--- src/rtl/fetch_decode_buffer_pkg.sv ---
// Shared fetch/decode types: packet struct, buffer FSM states, opcodes.
// Used by fetch_decode_buffer (optional FDB_BYPASS_EN) and the decoder.
package fetch_decode_buffer_pkg;

  typedef logic [31:0] fdb_word_t;

  typedef struct packed {
    fdb_word_t instr;
    fdb_word_t pc;
  } fetch_pkt_t;

  typedef enum logic {
    FDB_RUN,
    FDB_WAIT_REDIRECT
  } fdb_state_e;

  localparam logic [6:0] OPC_LUI    = 7'h37;
  localparam logic [6:0] OPC_AUIPC  = 7'h17;
  localparam logic [6:0] OPC_JAL    = 7'h6f;
  localparam logic [6:0] OPC_JALR   = 7'h67;
  localparam logic [6:0] OPC_BRANCH = 7'h63;
  localparam logic [6:0] OPC_LOAD   = 7'h03;
  localparam logic [6:0] OPC_STORE  = 7'h23;
  localparam logic [6:0] OPC_OPIMM  = 7'h13;
  localparam logic [6:0] OPC_OP     = 7'h33;

  function automatic logic [6:0] opcode_of(
    input fdb_word_t instr
  );
    return instr[6:0];
  endfunction

endpackage

--- src/rtl/fetch_decode_buffer_if.sv ---
// Fetch-side and decode-side handshakes of the instruction queue.
// master = surrounding pipeline, slave = the buffer.
interface fetch_decode_buffer_if
  import fetch_decode_buffer_pkg::*;
#(
  parameter int DEPTH = 4
);

  localparam int CW = $clog2(DEPTH) + 1;

  logic          i_fetch_valid;
  fdb_word_t     i_fetch_instr;
  fdb_word_t     i_fetch_pc;
  logic          o_fetch_ready;
  logic          o_dec_valid;
  fdb_word_t     o_dec_instr;
  fdb_word_t     o_dec_pc;
  logic          i_dec_ready;
  logic          i_flush;
  fdb_word_t     i_redirect_pc;
  logic [CW-1:0] o_count;

  modport master (
    output i_fetch_valid,
    output i_fetch_instr,
    output i_fetch_pc,
    input  o_fetch_ready,
    input  o_dec_valid,
    input  o_dec_instr,
    input  o_dec_pc,
    output i_dec_ready,
    output i_flush,
    output i_redirect_pc,
    input  o_count
  );

  modport slave (
    input  i_fetch_valid,
    input  i_fetch_instr,
    input  i_fetch_pc,
    output o_fetch_ready,
    output o_dec_valid,
    output o_dec_instr,
    output o_dec_pc,
    input  i_dec_ready,
    input  i_flush,
    input  i_redirect_pc,
    output o_count
  );

endinterface

--- src/rtl/fetch_decode_buffer_storage.sv ---
// fdb_storage: DEPTH x fetch_pkt_t register array,
// one write port, one async read port, data not reset.
module fdb_storage
  import fetch_decode_buffer_pkg::*;
#(
  parameter int DEPTH = 4,
  localparam int AW = $clog2(DEPTH)
) (
  input  logic          clk,
  input  logic          we,
  input  logic [AW-1:0] waddr,
  input  fetch_pkt_t    wdata,
  input  logic [AW-1:0] raddr,
  output fetch_pkt_t    rdata
);

  fetch_pkt_t mem [DEPTH];

  always_ff @(posedge clk) begin
    if (we) mem[waddr] <= wdata;
  end

  assign rdata = mem[raddr];

endmodule

--- src/rtl/fetch_decode_buffer.sv ---
// Fetch->decode instruction queue with flush/redirect filtering.
// Define FDB_BYPASS_EN for 0-cycle pass-through when empty.
module fetch_decode_buffer
  import fetch_decode_buffer_pkg::*;
#(
  parameter int DEPTH = 4
) (
  input logic                  clk,
  input logic                  rst_n,
  fetch_decode_buffer_if.slave bus
);

  localparam int AW = $clog2(DEPTH);
  localparam int CW = AW + 1;
  localparam logic [CW-1:0] FULL = CW'(DEPTH);

  fdb_state_e    state;
  logic [AW-1:0] wr_ptr;
  logic [AW-1:0] rd_ptr;
  logic [CW-1:0] count;
  fdb_word_t     redirect_pc_q;

  fetch_pkt_t head;
  fetch_pkt_t wr_pkt;
  logic running;
  logic has_data;
  logic match;
  logic push;
  logic pop;
  logic wr_en;
  logic bypass;

  assign running  = (state == FDB_RUN);
  assign has_data = (count != '0);
  assign match    = (bus.i_fetch_pc == redirect_pc_q);

  assign bus.o_fetch_ready = (count < FULL) & ~bus.i_flush;

  // While waiting for the redirect target, non-matching packets
  // are handshaken but never written.
  assign push = bus.i_fetch_valid & bus.o_fetch_ready
              & (running | match);

`ifdef FDB_BYPASS_EN
  assign bypass = push & running & ~has_data;
`else
  assign bypass = 1'b0;
`endif

  assign pop = has_data & running
             & bus.i_dec_ready & ~bus.i_flush;

  assign wr_en = push & ~(bypass & bus.i_dec_ready);

  assign wr_pkt = '{instr: bus.i_fetch_instr,
                    pc:    bus.i_fetch_pc};

  assign bus.o_dec_valid = (has_data & running) | bypass;

  always_comb begin
    bus.o_dec_instr = '0;
    bus.o_dec_pc    = '0;
    if (bypass) begin
      bus.o_dec_instr = bus.i_fetch_instr;
      bus.o_dec_pc    = bus.i_fetch_pc;
    end else if (bus.o_dec_valid) begin
      bus.o_dec_instr = head.instr;
      bus.o_dec_pc    = head.pc;
    end
  end

  assign bus.o_count = count;

  always_ff @(posedge clk or negedge rst_n) begin
    if (!rst_n) begin
      state         <= FDB_RUN;
      wr_ptr        <= '0;
      rd_ptr        <= '0;
      count         <= '0;
      redirect_pc_q <= '0;
    end else if (bus.i_flush) begin
      state         <= FDB_WAIT_REDIRECT;
      wr_ptr        <= '0;
      rd_ptr        <= '0;
      count         <= '0;
      redirect_pc_q <= bus.i_redirect_pc;
    end else begin
      if (wr_en) wr_ptr <= wr_ptr + 1'b1;
      if (pop)   rd_ptr <= rd_ptr + 1'b1;
      count <= count + CW'(wr_en) - CW'(pop);
      if (!running && push) state <= FDB_RUN;
    end
  end

  fdb_storage #(
    .DEPTH (DEPTH)
  ) u_storage (
    .clk   (clk),
    .we    (wr_en),
    .waddr (wr_ptr),
    .wdata (wr_pkt),
    .raddr (rd_ptr),
    .rdata (head)
  );

endmodule

--- src/flat_wrapper.sv ---
// flat-port wrapper written by rule: the top's interface ports become plain ports
module fetch_decode_buffer_flat import fetch_decode_buffer_pkg::*;
#(
  parameter int DEPTH = 4
)
  (clk, rst_n, bus_i_fetch_valid, bus_i_fetch_instr, bus_i_fetch_pc, bus_o_fetch_ready, bus_o_dec_valid, bus_o_dec_instr, bus_o_dec_pc, bus_i_dec_ready, bus_i_flush, bus_i_redirect_pc, bus_o_count);
  fetch_decode_buffer_if #(.DEPTH(DEPTH)) bus_i ();
  input logic clk;
  input logic rst_n;
  input wire logic [$bits(bus_i.i_fetch_valid)-1:0] bus_i_fetch_valid;
  input wire logic [$bits(bus_i.i_fetch_instr)-1:0] bus_i_fetch_instr;
  input wire logic [$bits(bus_i.i_fetch_pc)-1:0] bus_i_fetch_pc;
  output wire logic [$bits(bus_i.o_fetch_ready)-1:0] bus_o_fetch_ready;
  output wire logic [$bits(bus_i.o_dec_valid)-1:0] bus_o_dec_valid;
  output wire logic [$bits(bus_i.o_dec_instr)-1:0] bus_o_dec_instr;
  output wire logic [$bits(bus_i.o_dec_pc)-1:0] bus_o_dec_pc;
  input wire logic [$bits(bus_i.i_dec_ready)-1:0] bus_i_dec_ready;
  input wire logic [$bits(bus_i.i_flush)-1:0] bus_i_flush;
  input wire logic [$bits(bus_i.i_redirect_pc)-1:0] bus_i_redirect_pc;
  output wire logic [$bits(bus_i.o_count)-1:0] bus_o_count;
  assign bus_i.i_fetch_valid = bus_i_fetch_valid;
  assign bus_i.i_fetch_instr = bus_i_fetch_instr;
  assign bus_i.i_fetch_pc = bus_i_fetch_pc;
  assign bus_o_fetch_ready = bus_i.o_fetch_ready;
  assign bus_o_dec_valid = bus_i.o_dec_valid;
  assign bus_o_dec_instr = bus_i.o_dec_instr;
  assign bus_o_dec_pc = bus_i.o_dec_pc;
  assign bus_i.i_dec_ready = bus_i_dec_ready;
  assign bus_i.i_flush = bus_i_flush;
  assign bus_i.i_redirect_pc = bus_i_redirect_pc;
  assign bus_o_count = bus_i.o_count;
  fetch_decode_buffer #(.DEPTH(DEPTH)) u_core (.clk(clk), .rst_n(rst_n), .bus(bus_i));
endmodule
--- config.mk ---
export PLATFORM = asap7
export DESIGN_NAME = fetch_decode_buffer_flat
export DESIGN_NICKNAME = d
export VERILOG_FILES = /design/src/rtl/fetch_decode_buffer_pkg.sv /design/src/rtl/fetch_decode_buffer_if.sv /design/src/rtl/fetch_decode_buffer_storage.sv /design/src/rtl/fetch_decode_buffer.sv /design/src/flat_wrapper.sv
export SDC_FILE = /design/constraint.sdc
export NUM_CORES = 1
export LEC_CHECK = 0
export BUFFER_PORTS_ARGS = -buffer_cell BUFx2_ASAP7_75t_R
export CORE_ASPECT_RATIO = 1.4
export CORE_MARGIN = 1
export CORE_UTILIZATION = 48
export CORNER = BC
export DETAILED_ROUTE_END_ITERATION = 7
export PLACE_DENSITY = 0.69
export SYNTH_ARGS = -nofsm -noshare
export SYNTH_HDL_FRONTEND = slang
export SYNTH_SLANG_ARGS = --single-unit
--- constraint.sdc ---
# times in ps, capacitances in fF
create_clock -name clk -period 470 [get_ports clk]
set_clock_uncertainty 10 [all_clocks]
set_input_delay 23.5 -clock clk [delete_from_list [all_inputs] [get_ports clk]]
set_output_delay 23.5 -clock clk [all_outputs]
set_load 5 [all_outputs]
**After elaboration in Yosys (flattened, before gate mapping)**

Memory sizes are Yosys's and may differ from the RTL's.
Index checks and enable logic that the tools add are counted.

- Multiplexer cells: 11
- Magnitude comparators: 1
- Shift operators: 0
- Equal/unequal tests: 1
- Reductions and logical operators: 5
- Add/sub/neg operators: 4
- Divide/modulo/power cells: 0
- Bitwise logic cells: 9
- Multipliers: 0

Operator list:

| operator | number |
|---|---|
| two-way mux 32 bit | 2 |
| equality test 32 bit | 1 |
| two-way mux 2 bit | 4 |
| bitwise AND 1 bit | 6 |
| nonzero test 2 bit | 3 |
| adder 2 x 1 -> 2 bit (second input constant) | 2 |
| two-way mux 1 bit | 4 |
| adder 3 x 1 -> 3 bit | 1 |
| less-than comparator 3 bit (second input constant) | 1 |
| two-way mux 3 bit | 1 |
| nonzero test 3 bit | 1 |
| subtractor 3 x 1 -> 3 bit | 1 |
| NOT 1 bit | 2 |
| logical AND 1 bit | 1 |
| bitwise OR 1 bit | 1 |

- Bits in latches: 0
- Bits in writable memories: 256
- Memories kept: 1
- Output and inout bits: 69
- ROM bits: 0
- Bits in registers: 40
- Word-level logic and storage cells: 37

Memory list:

| memory | words | bits a word | read ports | clocked after Yosys merged registers in | write ports | line | source |
|---|---|---|---|---|---|---|---|
| u_core.u_storage.mem | 4 | 64 | 1 | 0 | 1 | fetch_decode_buffer_storage.sv:17 | `fetch_pkt_t mem [DEPTH];` |

**Longest topological paths before layout**

Gate-level depths: netlist (run 1).

- Depth after elaboration: 7
- Gate-level depth with buffers: 9
- Depth with buffers taken out: 9

**Cells and area by module**

Synthesis (run 1) repeated with hierarchy kept, for this count alone.

- Cell total of the unflattened synthesis: 1719
- Area total of the unflattened synthesis: 220.435 µm²

Modules (own cells, without submodules):

| module | cells an instance | area an instance (µm²) | times used |
|---|---|---|---|
| fdb_storage | 1422 | 178.474 | 1 |
| fetch_decode_buffer | 297 | 41.961 | 1 |

**Worst setup path before layout (run 1)**

OpenSTA, ideal clock, no wires.

- Path type: reg2reg
- Start: register u_core.redirect_pc_q[0]
- End: register u_core.count[2], in the netlist u_core.bus.o_count[2]
- Path buffers: 0
- Stages on the path, launching flop included: 10
- Arrival: 239.8 ps
- Slack: 205.6 ps
- Library setup time: 14.6 ps
- Required time: 445.4 ps
- Period minus slack after synthesis: 264.4 ps
- Cell sequence: DFFASRHQNx1 > XOR2x2 > AND4x1 > AND5x2 > AO31x2 > AND2x2 > OAI21x1 > FAx1 > MAJx2 > AND2x2

- Word-level cells in the longest chain between the ends: 6

RTL lines:

| element | line | source |
|---|---|---|
| start: declaration | fetch_decode_buffer.sv:21 | `fdb_word_t redirect_pc_q;` |
| start signal: assignment | fetch_decode_buffer.sv:86 | `redirect_pc_q <= bus.i_redirect_pc;` |
| equality test 32 bit | fetch_decode_buffer.sv:35 | `assign match = (bus.i_fetch_pc == redirect_pc_q);` |
| bitwise OR 1 bit | fetch_decode_buffer.sv:42 | `& (running \| match);` |
| bitwise AND 1 bit | fetch_decode_buffer.sv:42 |  |
| adder 3 x 1 -> 3 bit | fetch_decode_buffer.sv:90 | `count <= count + CW'(wr_en) - CW'(pop);` |
| subtractor 3 x 1 -> 3 bit | fetch_decode_buffer.sv:90 |  |
| two-way mux 3 bit | fetch_decode_buffer.sv:81 | `end else if (bus.i_flush) begin` |
| end signal: assignment | fetch_decode_buffer.sv:90 |  |
| end: declaration | fetch_decode_buffer.sv:20 | `logic [CW-1:0] count;` |

No other way between the ends.
A chain may end at the register's enable or synchronous reset.

**Worst setup path after layout (run 1)**

- Start: register u_core.rd_ptr[0]
- End: output bus_o_dec_pc[22]

- Word-level cells in the longest chain between the ends: 2

RTL lines:

| element | line | source |
|---|---|---|
| start: declaration | fetch_decode_buffer.sv:19 | `logic [AW-1:0] rd_ptr;` |
| start signal: assignment | fetch_decode_buffer.sv:89 | `if (pop) rd_ptr <= rd_ptr + 1'b1;` |
| memory (4 x 64 bit) | - |  |
| two-way mux 32 bit | fetch_decode_buffer.sv:66 | `end else if (bus.o_dec_valid) begin` |
| end: declaration | flat_wrapper.sv:16 | `output wire logic [$bits(bus_i.o_dec_pc)-1:0] bus_o_dec_pc;` |

No other way between the ends.

==> impl_metrics.env, run 1 <==
export IMPL_outcome="finished, final reports clean"
export IMPL_cp_start_kind="register"
export IMPL_die_y_um=25.9
export IMPL_p_per_area_mw_per_mm2=7130
export IMPL_drt_iter0_markers=418
export IMPL_startpoint="u_core.rd_ptr[0]$_DFFE_PN0P_"
export IMPL_post_route_drc_count=0
export IMPL_synth_top_area_share_pct=38.2
export IMPL_synthCells=1426
export IMPL_area_growth_pct=23.0
export IMPL_grt_util_all_layers_pct=11.7
export IMPL_drtPass1Iterations=4
export IMPL_r2r_setup_slack_ps=141
export IMPL_clk_pin_slew_ps=22
export IMPL_insertion_delay_ps=66
export IMPL_leakage_nw=157
export IMPL_cts_resized=0
export IMPL_regArea_um2=89.8
export IMPL_multi_input_area_um2=85.3
export IMPL_grt_max_degree=112
export IMPL_worstPathCellList="INVx1, BUFx3, OA211x2, OA21x2, BUFx2"
export IMPL_holdWs_ps=0.565
export IMPL_fmax_mhz=2800
export IMPL_finalCritPeriodShare_pct=75.9
export IMPL_hold_path_class="input port to register"
export IMPL_diodes=0
export IMPL_synth_simple_area_share_pct=11.9
export IMPL_synthAdderAreaFrac_pct=0.172
export IMPL_yosysMostFrequentCell="DFFHQNx1"
export IMPL_grt_overflow=0
export IMPL_syn_avg_cell_area_um2=0.137
export IMPL_rows=88
export IMPL_dieArea_um2=493
export IMPL_r2r_end="u_core.u_storage.mem[2][37]$_DFFE_PP_"
export IMPL_required_ps=437
export IMPL_route_vias_total=16000
export IMPL_maxSlewHeadroom_pct=24.8
export IMPL_yosys_top_cells_area="DFFHQNx1, AO32x1, DFFASRHQNx1"
export IMPL_yosysSeqAreaShare_pct=46.0
export IMPL_cts_tree="done"
export IMPL_cts_root_buf="BUFx8"
export IMPL_wl_per_cell_um=2.35
export IMPL_start_util_pct=48.3
export IMPL_netlist_area_um2=195
export IMPL_r2r_cells=6
export IMPL_numPortBuffers=169
export IMPL_cts_buffers=15
export IMPL_synth_top_cell_by_area="DFFHQNx1"
export IMPL_die_x_um=19.0
export IMPL_drv_cap=0
export IMPL_crit_path_max_incr_delay_ps=71
export IMPL_synth_seq_cells=296
export IMPL_ir_drop_mv=3.51
export IMPL_htree_levels=1
export IMPL_hold_violations=0
export IMPL_clock_path_buffers=3
export IMPL_yosys_warnings=1
export IMPL_period_needed_ps=357
export IMPL_crit_end="bus_o_dec_pc[22]"
export IMPL_cp_slowest_cell="INVx1"
export IMPL_grt_util_m2_pct=25.3
export IMPL_grt_busiest_layer="M3"
export IMPL_gr_usage_m3_pct=26.6
export IMPL_synthArstFlopShare_pct=13.5
export IMPL_grt_pass1_vias=14700
export IMPL_crit_type="register to output pin"
export IMPL_wl_um=4990
export IMPL_yosys_top_cells_count="DFFHQNx1, INVx1, AO32x1"
export IMPL_globalplace_congestion=0.541
export IMPL_drive_above_1_share_pct=46.0
export IMPL_worstPathArrival_ps=323
export IMPL_postRouteAntennaNets=0
export IMPL_ys_flop_type="DFFHQNx1"
export IMPL_synth_distinct_cells=31
export IMPL_layout_nets=2039
export IMPL_m4_usage_pct=2.54
export IMPL_worst_pin_slew_ps=241
export IMPL_synth_compound_area_share_pct=28.8
export IMPL_grt_pass1_wl_um=7490
export IMPL_synth_comb_area_leader="compound AO/OA/AOI/OAI gates"
export IMPL_viasPerCell=7.55
export IMPL_fillers=2045
export IMPL_final_setup_tns_ps=0
export IMPL_rsz0062_at_grt="false"
export IMPL_synthXorXnorAreaFrac_pct=2.79
export IMPL_cp_end_kind="output pin"
export IMPL_setup_violations=0
export IMPL_clock_sinks=296
export IMPL_core_area_um2=404
export IMPL_r2r_start="u_core.bus.o_count[2]$_DFF_PN0_"
export IMPL_ios=170
export IMPL_worst_path_max_fanout=45
export IMPL_dp_hpwl_um=2730
export IMPL_drv_slew=0
[per-stage QoR]
step / utilization (%) / setup WS, ps / instances / power (W) / area [µm²]
after global placement: 50.8 / 146 / 1689 / 0.00105 / 205
after CTS: 58.3 / 118 / 2059 / 0.00170 / 236
after global routing: 59.4 / 105 / 2121 / 0.00174 / 240
after floorplan: - / 206 / 1465 / 0.00101 / 197
final: 59.4 / 113 / 2121 / 0.00171 / 240
after detailed placement: 50.8 / 140 / 1689 / 0.00105 / 205
[timing repair]
action | 4_1_cts | 5_1_grt
hold buffers | 345 | 62
hold endpoints to repair | 335 | 70
setup buffers | 0 | 0
[flip-flops by register name (all words and copies together), names as in the netlist]
name,flops
u_core.rd_ptr,2
u_core.bus.o_count,3
u_core.wr_ptr,2
u_core.u_storage.mem,256
u_core.redirect_pc_q,32
u_core.state,1
[logic make-up after synthesis]
logic type | count (synthesis)
AOI/OAI and AO/OA | 490
and+or+nand+nor | 246
DFF | 296
other | 1
buffers and inverters | 357
adders and majority gates | 2
xor gates and xnor gates | 34
[worst max-delay path, delay by kind of cell (launching register included)]
family | cells | cell delay (ps)
flip-flops | 1 | 45
buffers and inverters | 3 | 142
AO/OA/AOI/OAI | 2 | 54
[power by group]
part           switching, W  internal [W]  total [W]
clock network      0.000323      0.000301   0.000625
registers        0.00000850      0.000923   0.000932
logic             0.0000598     0.0000956   0.000156
total              0.000392       0.00132    0.00171
[worst min-delay path by stage]
stage | from | to | slack [ps] | cells after the start
after global routing | bus_i_fetch_pc[13] | u_core.u_storage.mem[2][13]$_DFFE_PP_ | -0.4 | 5
after floorplan | rst_n | u_core.bus.o_count[0]$_DFF_PN0_ | -3 | 0
after detailed placement | bus_i_redirect_pc[10] | u_core.redirect_pc_q[10]$_DFFE_PN0P_ | 27 | 2
after global placement | bus_i_redirect_pc[26] | u_core.redirect_pc_q[26]$_DFFE_PN0P_ | 27 | 2
after CTS | bus_i_fetch_pc[5] | u_core.u_storage.mem[3][5]$_DFFE_PP_ | -29 | 2
final | bus_i_fetch_instr[21] | u_core.u_storage.mem[3][53]$_DFFE_PP_ | 0.6 | 5
[layout by cell type, fill, tap and decap left out, types with 12 or more instances in the layout]
cell         netlist  layout
NAND2x1          137     137
OA211x2          129     129
TIEHIx1            1      40
BUFx16f            0      12
BUFx2            108     580
OA21x2            67      67
XOR2x2            32      32
NOR2x1            72      72
AO32x1           218     218
DFFHQNx1         256     256
DFFASRHQNx1       40      40
AO21x1            33      33
INVx1            225     225
AO22x2            28      28
[area by class of cell]
type                            instances  share of cell area (%)
Sequential cell                       296                    37.4
Multi-Input combinational cell        772                    35.5
Timing Repair Buffer                  587                    17.9
Inverter                              225                    4.10
Tap cell                              176                    2.14
Clock buffer                           22                    2.13
Tie cell                               40                   0.728
Clock inverter                          3                   0.103
[layer usage]
| layer | wire length (µm) | vias up |
|---|---|---|
| M1 | - | 6041 |
| M2 | 1710 | 8762 |
| M3 | 2660 | 1089 |
| M4 | 512 | 113 |
| M5 | 104 | 0 |
| M6 | 0 | 0 |
| M7 | 0 | - |
Power figures use the tool's default switching activity.
==> run 2: changes to the inputs <==
--- a/config.mk
+++ b/config.mk
@@ -5,13 +5,14 @@
 export SDC_FILE = /design/constraint.sdc
 export NUM_CORES = 1
 export LEC_CHECK = 0
+export ABC_AREA = 1
 export BUFFER_PORTS_ARGS = -buffer_cell BUFx2_ASAP7_75t_R
 export CORE_ASPECT_RATIO = 1.4
 export CORE_MARGIN = 1
 export CORE_UTILIZATION = 48
 export CORNER = BC
 export DETAILED_ROUTE_END_ITERATION = 7
-export PLACE_DENSITY = 0.69
+export PLACE_DENSITY = 0.71
 export SYNTH_ARGS = -nofsm -noshare
 export SYNTH_HDL_FRONTEND = slang
 export SYNTH_SLANG_ARGS = --single-unit
==> constraint.sdc (replaced) <==
# times in ps, capacitances in fF
create_clock -name clk -period 320 [get_ports clk]
set_clock_uncertainty 10 [all_clocks]
set_input_delay 16 -clock clk [delete_from_list [all_inputs] [get_ports clk]]
set_output_delay 16 -clock clk [all_outputs]
set_load 5 [all_outputs]
==> impl_metrics.env, run 2 <==
export IMPL_netlist_area_um2=237
export IMPL_wl_um=5850
export IMPL_r2r_cells=11
export IMPL_maxSlewHeadroom_pct=43.5
export IMPL_final_common_cell="BUFx2"
export IMPL_power_w=0.00279
export IMPL_fmax_mhz=3240
export IMPL_yosys_top_cells_count="AO21x1, OAI21x1, DFFHQNx1"
export IMPL_grt_util_all_layers_pct=11.5
export IMPL_grt_pass1_wl_um=8890
export IMPL_place_ws_ps=29.7
export IMPL_cp_start_kind="register"
export IMPL_hold_path_depth=6
export IMPL_layout_nets=2554
export IMPL_rsz0062_at_grt="false"
export IMPL_start_util_pct=48.3
export IMPL_hold_violations=0
export IMPL_dp_hpwl_um=3380
export IMPL_area_growth_pct=23.8
export IMPL_die_x_um=20.8
export IMPL_worstPathArrival_ps=282
export IMPL_grt_overflow=0
export IMPL_worst_pin_slew_ps=181
export IMPL_fin_cells=2656
export IMPL_clock_sinks=296
export IMPL_worst_path_max_fanout=42
export IMPL_postRouteAntennaNets=0
export IMPL_yosys_top_cells_area="DFFHQNx1, AO21x1, OAI21x1"
export IMPL_dp_cells=2106
export IMPL_viasPerCell=7.04
export IMPL_final_setup_tns_ps=0
export IMPL_htree_levels=1
export IMPL_yosys_warnings=1
export IMPL_route_vias_total=18700
export IMPL_yosysSeqAreaShare_pct=37.9
export IMPL_cp_end_kind="output pin"
export IMPL_top_register="u_core.u_storage.mem"
export IMPL_hold_path_class="input port to register"
export IMPL_globalplace_congestion=0.547
export IMPL_drv_slew=0
export IMPL_drv_cap=0
export IMPL_period_needed_ps=308
export IMPL_leakage_nw=193
export IMPL_die_y_um=28.3
export IMPL_synth_top_cell_by_area="DFFHQNx1"
export IMPL_synthCells=1823
export IMPL_ys_flop_type="DFFHQNx1"
export IMPL_clock_path_buffers=3
export IMPL_synth_top_area_share_pct=31.5
export IMPL_ios=170
export IMPL_required_ps=294
export IMPL_numPortBuffers=169
export IMPL_finalCritPeriodShare_pct=96.4
export IMPL_fillers=2536
export IMPL_outcome="finished, final reports clean"
export IMPL_cts_tree="done"
export IMPL_yosysMostFrequentCell="AO21x1"
export IMPL_dieArea_um2=588
export IMPL_clk_pin_slew_ps=17
export IMPL_rows=97
export IMPL_p_per_area_mw_per_mm2=9520
export IMPL_ir_drop_mv=5.12
export IMPL_holdWs_ps=0.0355
export IMPL_layout_common_cells="BUFx2, AO21x1, OAI21x1"
export IMPL_core_area_um2=491
export IMPL_synth_seq_cells=296
export IMPL_post_route_drc_count=0
export IMPL_grt_max_degree=129
export IMPL_insertion_delay_ps=67
export IMPL_cts_root_buf="BUFx8"
export IMPL_setup_slack_ps=11.5
export IMPL_syn_avg_cell_area_um2=0.130
export IMPL_crit_type="register to output pin"
export IMPL_grt_pass1_vias=17600
export IMPL_largest_reg_flops=256
export IMPL_drtPass1Iterations=6
export IMPL_wl_per_cell_um=2.20
export IMPL_synth_distinct_cells=28
export IMPL_diodes=0
export IMPL_synthArstFlopShare_pct=13.5
export IMPL_drive_above_1_share_pct=33.4
export IMPL_setup_violations=0
export IMPL_drt_iter0_markers=296
export IMPL_cts_buffers=17
-- run 2: kinds of logic (layout without fill, tap and decap cells) --
kind of cell,after synthesis,in the layout,share of synthesized area [%]
AOI/OAI and AO/OA,745,745,31.5
buffers and inverters,376,976,10.0
and+or+nand+nor,361,361,17.6
DFF,296,296,37.9
xor gates and xnor gates,43,43,2.91
adders and majority gates,1,1,0.0861
other,1,40,0.0184
-- run 2: repair_timing --
item / 4_1_cts / 5_1_grt
gates resized for setup: 0 / 3
setup endpoints to repair: 0 / 12
endpoints found under the hold margin: 334 / 69
setup buffers: 0 / 2
hold buffers: 429 / 90
-- run 2: where the power goes --
part	internal [W]	total [W]	leakage [nW]	switching, W
Combinational	0.000181	0.000316	145	0.000136
Clock	0.000576	0.00111	6.89	0.000531
Sequential	0.00136	0.00137	41.5	0.0000145
-- run 2: layer usage --
metal	global-route usage, %	wire length, µm	vias up
M4	1.69	525	125
M1	-	-	7197
M5	1.88	141	0
M7	0	0	-
M2	25.6	2020	10300
M6	0	0	0
M3	26.3	3170	1099
-- run 2: critical path: stages (launching register included) --
cell and delay (ps):
DFFASRHQNx1 50, INVx3 35, BUFx3 41, AO21x1 24, AO21x1 17, AOI21x1 12
BUFx2 23
-- run 2: final timing paths --
kind	start	endpoint	slack (ps)
min in group asynchronous	rst_n	u_core.redirect_pc_q[29]$_DFFE_PN0P_	2
worst max-delay path	u_core.rd_ptr[0]$_DFFE_PN0P_	bus_o_dec_pc[22]	12
max in group asynchronous	rst_n	u_core.redirect_pc_q[3]$_DFFE_PN0P_	253
worst max register to register	u_core.redirect_pc_q[10]$_DFFE_PN0P_	u_core.u_storage.mem[1][34]$_DFFE_PP_	12
worst min-delay path	bus_i_redirect_pc[4]	u_core.redirect_pc_q[4]$_DFFE_PN0P_	0.04
worst min register to register	u_core.u_storage.mem[0][33]$_DFFE_PP_	u_core.u_storage.mem[0][33]$_DFFE_PP_	33
-- run 2: through the flow --
stage	instance area [µm²]	utilization, %
final	294	59.8
after global routing	294	59.8
after CTS	287	58.4
after detailed placement	248	50.5
after global placement	248	50.5
after floorplan	239	-
-- run 2: area by class of cell --
| type | count | area [µm²] | area share, % |
|---|---|---|---|
| clock inverter | 7 | 1.11 | 0.378 |
| multi-input combinational | 1150 | 124 | 42.2 |
| tie | 40 | 1.75 | 0.596 |
| sequential | 296 | 89.8 | 30.6 |
| inverter | 213 | 9.43 | 3.21 |
| clock buffer | 22 | 6.31 | 2.15 |
| tap | 194 | 5.66 | 1.93 |
| timing repair buffer | 734 | 55.7 | 19.0 |
